**config.mk**
```make
export PLATFORM = asap7
export DESIGN_NAME = soc_bus_fabric
export DESIGN_NICKNAME = d
export VERILOG_FILES = /design/src/rtl/soc_bus_fabric.sv
export SDC_FILE = /design/constraint.sdc
export NUM_CORES = 1
export LEC_CHECK = 0
export CAP_MARGIN = 20
export CORE_AREA = 1 1 13.3 13.5
export CORNER = WC
export CTS_CLUSTER_DIAMETER = 40
export DETAILED_ROUTE_END_ITERATION = 8
export DIE_AREA = 0 0 14.3 14.5
export DONT_BUFFER_PORTS = 1
export PLACE_DENSITY = 0.38
export SYNTH_ARGS = -nofsm -noshare
export SYNTH_HDL_FRONTEND = slang
export SYNTH_SLANG_ARGS = --single-unit
```
**constraint.sdc**
```tcl
# times in ps, capacitances in fF
create_clock -name clk_i -period 603 [get_ports clk_i]
set_input_delay 180.9 -clock clk_i [delete_from_list [all_inputs] [get_ports clk_i]]
set_output_delay 180.9 -clock clk_i [all_outputs]
set_load 5 [all_outputs]
```
**src/rtl/soc_bus_fabric.sv**
```systemverilog
// Single-master bus fabric: region decode, per-slave wait states, byte swap, comb/registered read mux.
// Optional unmapped-write error capture is built when the SOC_BUS_ERR_EN macro is defined.
module soc_bus_fabric #(
    parameter int                NSLV       = 4,
    parameter logic [4*NSLV-1:0] SLV_REGION = {4'h0, 4'h4, 4'he, 4'hf},
    parameter logic [4*NSLV-1:0] SLV_WAIT   = 16'h0000,
    parameter logic [NSLV-1:0]   SLV_COMB   = 4'b0010,
    parameter logic [NSLV-1:0]   SLV_SWAP   = 4'b0010
) (
    input  logic                 clk_i,
    input  logic                 rst_ni,
    input  logic [31:0]          m_addr_i,
    input  logic [31:0]          m_wdata_i,
    input  logic [3:0]           m_we_i,
    output logic [31:0]          m_rdata_o,
    output logic                 m_stall_o,
    output logic [NSLV-1:0]      s_sel_o,
    output logic [4*NSLV-1:0]    s_we_o,
    output logic [32*NSLV-1:0]   s_wdata_o,
    input  logic [32*NSLV-1:0]   s_rdata_i,
    input  logic                 err_clr_i,
    output logic                 err_o,
    output logic [31:0]          err_addr_o
);

    typedef enum logic {ST_IDLE, ST_WAIT} state_e;

    function automatic logic [31:0] swap_if(input logic en, input logic [31:0] d);
        return en ? {d[7:0], d[15:8], d[23:16], d[31:24]} : d;
    endfunction

    // Nibble 0 is the most significant nibble of the flattened vector.
    function automatic logic [3:0] nibble(input logic [4*NSLV-1:0] v, input int k);
        return v[4*(NSLV-1-k) +: 4];
    endfunction

    state_e          state_q, state_d;
    logic [3:0]      cnt_q, cnt_d;
    logic [NSLV-1:0] lat_q, lat_d;
    logic [NSLV-1:0] sel_dly_q, sel_dly_d;
    logic [NSLV-1:0] hit;
    logic [NSLV-1:0] cur_sel;
    logic [3:0]      hit_wait;
    logic            stall;
    logic            comb_hit;
    logic [31:0]     rd_comb;
    logic [31:0]     rd_reg;

    // Descending scan so the lowest-numbered slave wins on duplicate regions.
    always_comb begin
        hit      = '0;
        hit_wait = '0;
        for (int k = NSLV - 1; k >= 0; k--) begin
            if (m_addr_i[31:28] == nibble(SLV_REGION, k)) begin
                hit      = '0;
                hit[k]   = 1'b1;
                hit_wait = nibble(SLV_WAIT, k);
            end
        end
    end

    always_comb begin
        state_d = state_q;
        cnt_d   = cnt_q;
        lat_d   = lat_q;
        stall   = 1'b0;
        case (state_q)
            ST_IDLE: begin
                if (hit_wait != 4'd0) begin
                    stall   = 1'b1;
                    state_d = ST_WAIT;
                    cnt_d   = hit_wait - 4'd1;
                    lat_d   = hit;
                end
            end
            ST_WAIT: begin
                if (cnt_q != 4'd0) begin
                    stall = 1'b1;
                    cnt_d = cnt_q - 4'd1;
                end else begin
                    state_d = ST_IDLE;
                end
            end
            default: state_d = ST_IDLE;
        endcase
    end

    // While waiting, the slave latched on entry owns the bus regardless of the address.
    assign cur_sel   = (state_q == ST_WAIT) ? lat_q : hit;
    assign sel_dly_d = stall ? sel_dly_q : cur_sel;
    assign m_stall_o = stall;
    assign s_sel_o   = cur_sel;

    always_ff @(posedge clk_i or negedge rst_ni) begin
        if (!rst_ni) begin
            state_q   <= ST_IDLE;
            cnt_q     <= '0;
            lat_q     <= '0;
            sel_dly_q <= '0;
        end else begin
            state_q   <= state_d;
            cnt_q     <= cnt_d;
            lat_q     <= lat_d;
            sel_dly_q <= sel_dly_d;
        end
    end

    always_comb begin
        s_we_o    = '0;
        s_wdata_o = '0;
        rd_comb   = '0;
        rd_reg    = '0;
        comb_hit  = 1'b0;
        for (int k = 0; k < NSLV; k++) begin
            s_wdata_o[32*k +: 32] = swap_if(SLV_SWAP[k], m_wdata_i);
            if (cur_sel[k] && !stall) begin
                s_we_o[4*k +: 4] = m_we_i;
            end
            if (cur_sel[k] && SLV_COMB[k]) begin
                rd_comb  = rd_comb | swap_if(SLV_SWAP[k], s_rdata_i[32*k +: 32]);
                comb_hit = 1'b1;
            end
            if (sel_dly_q[k]) begin
                rd_reg = rd_reg | swap_if(SLV_SWAP[k], s_rdata_i[32*k +: 32]);
            end
        end
        m_rdata_o = comb_hit ? rd_comb : rd_reg;
    end

`ifdef SOC_BUS_ERR_EN
    logic        err_q, err_d;
    logic [31:0] err_addr_q, err_addr_d;
    logic        unmapped_wr;

    assign unmapped_wr = (state_q == ST_IDLE) && (hit == '0) && (m_we_i != 4'h0);

    // A clear coinciding with a new error leaves the new error (and its address) captured.
    always_comb begin
        err_d      = err_q;
        err_addr_d = err_addr_q;
        if (unmapped_wr) begin
            err_d = 1'b1;
            if (!err_q || err_clr_i) begin
                err_addr_d = m_addr_i;
            end
        end else if (err_clr_i) begin
            err_d      = 1'b0;
            err_addr_d = '0;
        end
    end

    always_ff @(posedge clk_i or negedge rst_ni) begin
        if (!rst_ni) begin
            err_q      <= 1'b0;
            err_addr_q <= '0;
        end else begin
            err_q      <= err_d;
            err_addr_q <= err_addr_d;
        end
    end

    assign err_o      = err_q;
    assign err_addr_o = err_addr_q;
`else
    logic unused_err;
    assign unused_err = ^{err_clr_i, m_addr_i[27:0]};
    assign err_o      = 1'b0;
    assign err_addr_o = '0;
`endif

endmodule
```
==> results of run 1 <==
[cell families (layout without fill, tap and decap cells)]
group | Yosys count | after routing | synth area share
AO/OA/AOI/OAI | 73 | 73 | 0.301
buffers and inverters | 200 | 30 | 0.388
flip-flops | 9 | 9 | 0.0913
other | 2 | 42 | 0.00234
AND/OR/NAND/NOR | 91 | 91 | 0.217
[registers in the layout, summed over array words and instances (netlist names)]
register,count
sel_dly_q,4
cnt_q,4
state_q,1
[final cells by class]
type                    count  area (µm²)
well taps                  92        2.68
flip-flops and latches      9        3.41
fillers                   634         122
multi-input cells         164        19.8
inverters                  14       0.685
repair buffers             12        1.08
tie cells                  42        1.84
clock buffers               4       0.379
[worst paths after layout]
check	start	end	slack [ps]	cells after the start
setup / recovery	m_addr_i[30]	m_rdata_o[0]	-0.05	4
hold / removal	rst_ni	cnt_q[0]	79	0
setup reg to reg	state_q	sel_dly_q[1]	281	3
hold reg to reg	cnt_q[3]	cnt_q[3]	95	1
max in group asynchronous	rst_ni	state_q	505	0
min in group clk_i	cnt_q[3]	cnt_q[3]	95	1
[worst max-delay path: stages]
cell and delay (ps):
INVx2 13, OR5x2 92, BUFx6f 42, AO221x2 77
[synthesized netlist by cell type]
cell type and number:
AOI21x1 1, OAI21x1 1, AO222x2 32, OR3x1 1
BUFx6f 4, BUFx2 182, NOR2x1 1, OA211x2 1
INVx1 12, AO21x1 3, TIEHIx1 1, OA21x2 1
OR5x2 1, AO22x1 2, OR5x1 1, AND2x2 74
TIELOx1 1, AND3x1 9, AND5x1 2, AND4x1 2
DFFASRHQNx1 9, AO221x1 32, INVx2 2
[layer usage]
metal	vias to the layer above	part of all wire
M7	-	0
M6	0	0.022
M5	83	0.13
M4	210	0.16
M3	293	0.36
M2	1283	0.32
M1	882	-
[placed cells by master, fill, tap and decap left out, types with 2 or more instances in the layout]
master and count:
AND2x2 74, TIELOx1 33, AO222x2 32, AO221x2 32
INVx1 9, AND3x1 9, DFFASRHQNx1 9, TIEHIx1 9
BUFx2 7, INVx2 5, AO21x1 3, BUFx4 3
BUFx3 3, AND5x1 2, AND4x1 2, AO22x1 2
[power breakdown]
part / total [mW] / internal (mW) / switching (mW)
logic: 0.0302 / 0.0106 / 0.0192
registers: 0.00803 / 0.00794 / 0.0000673
clock network: 0.0130 / 0.00821 / 0.00480
[timing repair]
item | 4_1_cts | 5_1_grt
resized for setup | 1 | 32
endpoints found under the hold margin | 0 | 0
endpoints found under the setup margin | 1 | 32
pin swaps | 0 | 5
[metrics by stage]
| stage | total power [mW] | area (µm²) | utilization |
|---|---|---|---|
| 4_1_cts | 0.0505 | 29.4 | 0.193 |
| 3_5_place_dp | 0.0373 | 29.0 | 0.191 |
| 6_report | 0.0512 | 29.9 | 0.196 |
| 2_1_floorplan | 0.0696 | 39.1 | - |
| 5_1_grt | 0.0532 | 29.9 | 0.196 |
| 3_3_place_gp | 0.0372 | 29.0 | 0.191 |
==> results.md, run 1 <==
- Status: finished, violations left
- Failing checks: negative setup slack
- FMAX: 1.66 GHz
- Final hold violations: 0
- Yosys top cell area share: 0.355
- DR iter-0 viols: 117
- GR peak layer: M2
- DR DRC count: 0
- Placer Congestion: 0.546
- Placement Setup Slack: -0.0208 ps
- Cts hold-fix bufs: 0
- CP Data Required Time: 422 ps
- CTS tree: done
- Post-DR vias/cell: 8.16
- Antenna Cells: 0
- Post-Synthesis Cells: 375
- Clk_skew: 2.08 ps
- Routed via count: 2,751
- Die span in x: 14.3 µm
- Post-DP HPWL: 825 µm
- Drt total wl: 1070 µm
- DRT Pass-1 Iters: 3
- Min-Delay Path Class: in2async
- PD cells: 1710 mW/mm²
- TritonCTS Buffers: 3
- Clock-pin slew on the worst setup and hold paths: 21 ps
- First-pass GRT wire length: 1500 µm
- Chip height: 14.5 µm
- Share of post-route cells with drive strength above 1: 0.661
- Max H-tree Level: 1
- Max cap viols: 0
- Leakage Power: 382 nW
- Synthesis Warnings: 1
- Setup violators final: 1
- Final Max Slew Viols: 0
- Clk sink count: 9
- Fin nets: 445
- Worst Tran Pin Value: 191 ps
- Setup crit start kind: primary input
- Crit end category: output pin
- Setup repair bufs after CTS: 0
- Crit path DAT: 422 ps
- Seq/Total Area, Yosys: 0.0913
- Clock Path Buffers: 2
- Netlist cell types: 23
- Die area: 207 µm²
- M3 Track Usage GR: 0.0947
- Tcrit/Tclk final: 1.00
- WL M3: 388 µm
- Wire per inst: 3.18 µm
- Setup TNS: -0.0514 ps
- Synth Register Bits: 9
- Layout Cells excl Fill: 337
- Clock latency on the worst-skew pair: 67 ps
- Critical Path Fanout Max: 40
- Cells taking the most area after synthesis: BUFx2 36%, AND2x2 17%, AO222x2 15%
- Slew HR: 0.403
- Tot GR Track Use: 0.0569
- Post-Synthesis Cell Area: 37.4 µm²
- Antenna viol nets, final: 0
- Crit path time final: 603 ps
- Port Buffers: 0
- Worst hold margin: 79.3 ps
- Final setup margin: -0.0514 ps
- Post-synth top area cell: BUFx2
- Area Growth Syn to Fin: -19.9%
- Vias in the first global route: 2,810
- GRT overflow: 0
- Root buf cell: BUFx4
- M4 WL: 172 µm
- Initial core utilization: 0.245
- RSZ-0062 raised after global routing: true
- Maximum VDD drop: 375 µV
- I/O Pins: 413
- Core area: 152 µm²
- Avg Cell Area, Syn: 0.0996 µm²
- Crit path kind: in2out
- Inst Count DP: 333
- Largest net degree at the start of global routing: 41
- M2 WL: 347 µm
- Grt M2 use: 0.107
- Row cnt: 46
- M4 GRT Util: 0.0387
Power figures use the tool's default switching activity.
==> inputs of run 2 (changes only) <==
clock period = 590 ps   (was 603 ps; I/O delays follow)
==> results.md, run 2 (same netlist as run 1, synthesis figures left out) <==
- Clock Path Buffers: 2 (unchanged)
- TritonCTS Buffers: 3 (unchanged)
- CP Data Required Time: 413 ps (-9 ps)
- Crit path DAT: 419 ps (-3 ps)
- Clock latency on the worst-skew pair: 66 ps (about the same)
- Antenna Cells: 0 (unchanged)
- Slew HR: 0.397 (-0.00615)
- Seq pwr share: 0.157 (about the same)
- Slowest library cell on the worst path: OR5x2
- Fin nets: 444 (-0.22%)
- Placer Congestion: 0.545 (-0.31%)
- FF-to-FF path depth: 3 (unchanged)
- Row cnt: 46 (unchanged)
- FMAX: 1.68 GHz
- Tcrit/Tclk final: 1.01
- Drt total wl: 1060 µm (-1.0%)
- Setup crit start kind: primary input
- Max H-tree Level: 1 (unchanged)
- Wire per inst: 3.15 µm (-0.73%)
- Cts hold-fix bufs: 0 (unchanged)
- Fillcell total: 670 (+5.7%)
- Setup TNS: -105 ps (-105 ps)
- Chip height: 14.5 µm (unchanged)
- Crit end category: output pin
- Worst hold margin: 76.1 ps (-3.27 ps)
- Final hold violations: 0 (unchanged)
- Crit path time final: 596 ps
- First-pass GRT wire length: 1480 µm (-0.80%)
- R2r setup slk: 270 ps (-12 ps)
- WL M3: 373 µm (-3.9%)
- Largest net degree at the start of global routing: 44 (+7.3%)
- Routed via count: 2,763 (+0.44%)
- Clk_skew: 2.17 ps (+0.0903 ps)
- CP peak stage delay: 92 ps (about the same)
- Clock-pin slew on the worst setup and hold paths: 21 ps (about the same)
- Final setup margin: -5.93 ps (-5.88 ps)
- Final Max Slew Viols: 0 (unchanged)
- Worst Tran Pin Value: 193 ps (+1.97 ps)
- Comb pwr share: 0.591 (+0.002)
- Critical Path Fanout Max: 40 (unchanged)
- PD cells: 1740 mW/mm² (+1.9%)
- Post-DR vias/cell: 8.22 (+0.74%)
- Die area: 207 µm² (unchanged)
- RSZ-0062 raised after global routing: true
- Die span in x: 14.3 µm (unchanged)
- Largest regs: cnt_q (4), sel_dly_q (4), state_q (1)
- Sw Share: 0.469 (-0.00158)
- Min-Delay Path Class: in2async
- Worst R2R End: sel_dly_q[0]
- Core area: 152 µm² (unchanged)
- Net load switching power: 0.0245 mW (+1.5%)
- DR DRC count: 0 (unchanged)
- Vias in the first global route: 2,764 (-1.6%)
- GRT overflow: 0 (unchanged)
- Crit path kind: in2out
- Maximum VDD drop: 583 µV (+55%)
- Most frequent cells in the layout: 74 x AND2x2, 33 x TIELOx1, 32 x AO222x2, 32 x AO221x2
- Commonest non-fill, non-tap cell in the layout: AND2x2
- M2 WL: 334 µm (-3.7%)
- Initial core utilization: 0.245 (unchanged)
- Power share of the clock group: 0.252 (-0.002)
- Tot GR Track Use: 0.0563 (-0.000564)
- CTS tree: done
- DRT Pass-1 Iters: 4 (+1)
- Setup violators final: 29 (+28)
- Internal power: 0.0273 mW (+2.2%)
- Area Growth Syn to Fin: -20.0% (about the same)
- Status: finished, violations left
- Worst R2R Start: state_q
- DR iter-0 viols: 131 (+12%)
- Crit path cell chain: INVx5 -> OR5x2 -> BUFx3 -> AO221x2
- Leakage Power: 382 nW (about the same)
- Root buf cell: BUFx4
- Failing checks: negative setup slack
- Post-DP HPWL: 814 µm (-1.3%)
- I/O Pins: 413 (unchanged)
- Share of post-route cells with drive strength above 1: 0.660 (-0.00139)
- Max cap viols: 0 (unchanged)
- Port Buffers: 0 (unchanged)
- M4 WL: 182 µm (+5.8%)
- Clk sink count: 9 (unchanged)
- Antenna viol nets, final: 0 (unchanged)
## run 2: how the worst max path moves through the flow
stage	from	to	slack, ps	depth (start not counted)
2_1_floorplan	m_addr_i[30]	m_rdata_o[22]	9	4
3_3_place_gp	m_addr_i[30]	m_rdata_o[3]	-7	4
6_report	m_addr_i[30]	m_rdata_o[25]	-6	4
5_1_grt	m_addr_i[30]	m_rdata_o[25]	-15	4
4_1_cts	m_addr_i[30]	m_rdata_o[25]	-2	4
3_5_place_dp	m_addr_i[30]	m_rdata_o[3]	-6	4
## run 2: worst max-delay path: cells and delay by family
| kind | cells | cell delay, ps |
|---|---|---|
| buffers and inverters | 2 | 61 |
| AOI/OAI and AO/OA | 1 | 76 |
| and+or+nand+nor | 1 | 92 |
## run 2: through the flow
stage | power, mW | instance area, µm² | std cells | utilization | setup WS [ps]
finish | 0.0522 | 29.9 | 336 | 0.196 | -5.93
global route | 0.0542 | 29.9 | 336 | 0.196 | -15.3
CTS | 0.0522 | 29.8 | 336 | 0.196 | -2.45
detailed placement | 0.0381 | 29.0 | 332 | 0.190 | -6.14
global placement | 0.0380 | 29.0 | 332 | 0.190 | -6.77
floorplan | 0.0711 | 39.1 | 415 | - | 8.84
## run 2: area by class of cell
| class | count | area [µm²] | share of cell area |
|---|---|---|---|
| clock buffers | 4 | 0.379 | 0.0127 |
| inverters | 14 | 0.729 | 0.0244 |
| multi-input cells | 164 | 19.8 | 0.663 |
| tie cells | 42 | 1.84 | 0.0615 |
| well taps | 92 | 2.68 | 0.0898 |
| flip-flops and latches | 9 | 3.41 | 0.114 |
| repair buffers | 11 | 1.02 | 0.0341 |
## run 2: per-layer routing
metal | vias up | share of wire | global-route usage
M6 | 0 | 0.023 | 0.0137
M3 | 322 | 0.35 | 0.0915
M1 | 880 | - | -
M4 | 209 | 0.17 | 0.0328
M5 | 85 | 0.14 | 0.0383
M7 | - | 0 | 0
M2 | 1267 | 0.32 | 0.110
## run 2: power by group through the flow
stage                     registers (mW)  logic [mW]  clock network, mW
final                            0.00820      0.0308             0.0131
after global routing             0.00820      0.0319             0.0140
after CTS                        0.00820      0.0307             0.0133
after detailed placement         0.00839      0.0297                  0
after global placement           0.00839      0.0296                  0
after floorplan                  0.00836      0.0627                  0
## run 2: timing repair
item	4_1_cts	5_1_grt
setup buffers	0	0
gates resized for setup	31	4
setup endpoints to repair	30	32
==> inputs of run 3 (changes only) <==
CORE_AREA = not set   (was 1 1 13.3 13.5)
CORE_MARGIN = 1   (was not set)
CORE_UTILIZATION = 25   (was not set)
DIE_AREA = not set   (was 0 0 14.3 14.5)
==> results.md, run 3 (same netlist as run 1, synthesis figures left out) <==
- Setup crit start kind: primary input
- FMAX: 1.68 GHz (-0.13%)
- Multi-input gate area: 19.9 µm² (+0.51%)
- Max cap viols: 0 (unchanged)
- Slew HR: 0.411 (+0.0145)
- Vias in the first global route: 2,623 (-5.1%)
- R2r setup slk: 256 ps (-14 ps)
- GRT overflow: 0 (unchanged)
- Setup violators final: 32 (+10%)
- Clock latency on the worst-skew pair: 67 ps (about the same)
- Routed via count: 2,716 (-1.7%)
- Worst R2R Start: state_q
- Area Growth Syn to Fin: -19.3%
- PD cells: 1750 mW/mm² (about the same)
- Leakage Power: 396 nW (+3.5%)
- I/O Pins: 413 (unchanged)
- Fillcell total: 625 (-6.7%)
- Cts hold-fix bufs: 0 (unchanged)
- Port Buffers: 0 (unchanged)
- Final Max Slew Viols: 0 (unchanged)
- Crit path time final: 597 ps (+0.786 ps)
- M3 Track Usage GR: 0.0927 (+0.00122)
- Crit end category: output pin
- Chip height: 14.2 µm (-1.9%)
- Min-Delay Path Class: in2async
- Largest net degree at the start of global routing: 41 (-6.8%)
- M4 GRT Util: 0.0407 (+0.00787)
- GR peak layer: M2
- Max H-tree Level: 1 (unchanged)
- CP Data Required Time: 413 ps (about the same)
- Final setup margin: -6.71 ps (-0.786 ps)
- Core area: 144 µm² (-5.2%)
- Initial core utilization: 0.259 (+0.0134)
- Drt total wl: 1040 µm (-1.7%)
- Crit path kind: in2out
- Crit path DAT: 420 ps (about the same)
- Tcrit/Tclk final: 1.01 (+0.00133)
- Fin nets: 447 (+0.68%)
- Final hold violations: 0 (unchanged)
- Wire per inst: 3.11 µm (-1.4%)
- DR DRC count: 0 (unchanged)
- Most frequent cells in the layout: 74 x AND2x2, 33 x TIELOx1, 32 x AO222x2, 32 x AO221x2
- Clock Path Buffers: 2 (unchanged)
- Antenna Cells: 0 (unchanged)
- Worst R2R End: sel_dly_q[0]
- Design area: 30.2 µm² (+0.88%)
- TritonCTS Buffers: 3 (unchanged)
- Clk_skew: 2.57 ps (+0.403 ps)
- Antenna viol nets, final: 0 (unchanged)
- Share of post-route cells with drive strength above 1: 0.692 (+0.0325)
- Setup TNS: -121 ps (-15.5 ps)
- Critical Path Fanout Max: 40 (unchanged)
- Clock-pin slew on the worst setup and hold paths: 22 ps (about the same)
- RSZ-0062 raised after global routing: true
- Maximum VDD drop: 386 µV (-34%)
- Clk sink count: 9 (unchanged)
- Failing checks: negative setup slack
- FF-to-FF path depth: 4 (+1)
- DRT Pass-1 Iters: 4 (unchanged)
- Tot GR Track Use: 0.0553 (-0.00103)
- DR iter-0 viols: 108 (-18%)
- CTS tree: done
- Post-DP HPWL: 824 µm (+1.2%)
- Post-DR vias/cell: 8.11 (-1.4%)
- Worst hold margin: 75.1 ps (-0.951 ps)
- Die span in x: 14.2 µm (-0.54%)
- Area of placed instances: 29.0 µm² (about the same)
- Placer Congestion: 0.554 (+1.8%)
- Die area: 202 µm² (-2.4%)
- Worst Tran Pin Value: 188 ps (-4.64 ps)
- Root buf cell: BUFx4
- Largest regs: cnt_q (4), sel_dly_q (4), state_q (1)
- Status: finished, violations left
- First-pass GRT wire length: 1400 µm (-5.4%)
- Commonest non-fill, non-tap cell in the layout: AND2x2
- Seq. cell area: 3.41 µm² (unchanged)
- Grt M2 use: 0.104 (-0.00657)
- Row cnt: 44 (-4.3%)
run 3: power breakdown:
group / switching [mW] / internal, mW / total [mW]
registers: 0.0000671 / 0.00812 / 0.00820
logic: 0.0197 / 0.0110 / 0.0311
clock network: 0.00491 / 0.00839 / 0.0133
run 3: cell type report:
type                    count  share of cell area
repair buffers             14              0.0440
clock buffers               4              0.0126
flip-flops and latches      9               0.113
well taps                  88              0.0851
multi-input cells         164               0.661
tie cells                  42              0.0609
inverters                  14              0.0232
run 3: worst max-delay path, cell delays in order:
cell and delay, ps:
INVx3 13, OR5x2 96, BUFx6f 44, AO221x2 74
run 3: how the worst max path moves through the flow:
stage	from	endpoint	slack, ps	depth (start not counted)
2_1_floorplan	m_addr_i[30]	m_rdata_o[22]	9	4
3_3_place_gp	m_addr_i[30]	m_rdata_o[24]	-6	4
3_5_place_dp	m_addr_i[30]	m_rdata_o[0]	-7	4
4_1_cts	m_addr_i[30]	m_rdata_o[0]	-3	4
5_1_grt	m_addr_i[30]	m_rdata_o[18]	-11	4
6_report	m_addr_i[30]	m_rdata_o[18]	-7	4
run 3: metal layers:
layer | routed length, µm | share of wire | vias up
M7 | 0 | 0 | -
M2 | 311 | 0.30 | 1233
M6 | 21 | 0.020 | 2
M4 | 211 | 0.20 | 195
M1 | - | - | 886
M5 | 129 | 0.12 | 80
M3 | 366 | 0.35 | 320
run 3: repair_timing:
item,4_1_cts,5_1_grt
setup endpoints to repair,24,40
gates cloned,1,0
pin swaps,3,7
resized for setup,38,7
setup buffers,0,0
run 3: metrics by stage:
stage	worst slack (ps)	power, mW	utilization	std cells
finish	-6.71	0.0526	0.209	335
detailed placement	-7.13	0.0382	0.201	330
floorplan	8.84	0.0711	-	415
global placement	-5.60	0.0381	0.201	330
CTS	-2.90	0.0529	0.208	335
global route	-11.1	0.0545	0.209	335
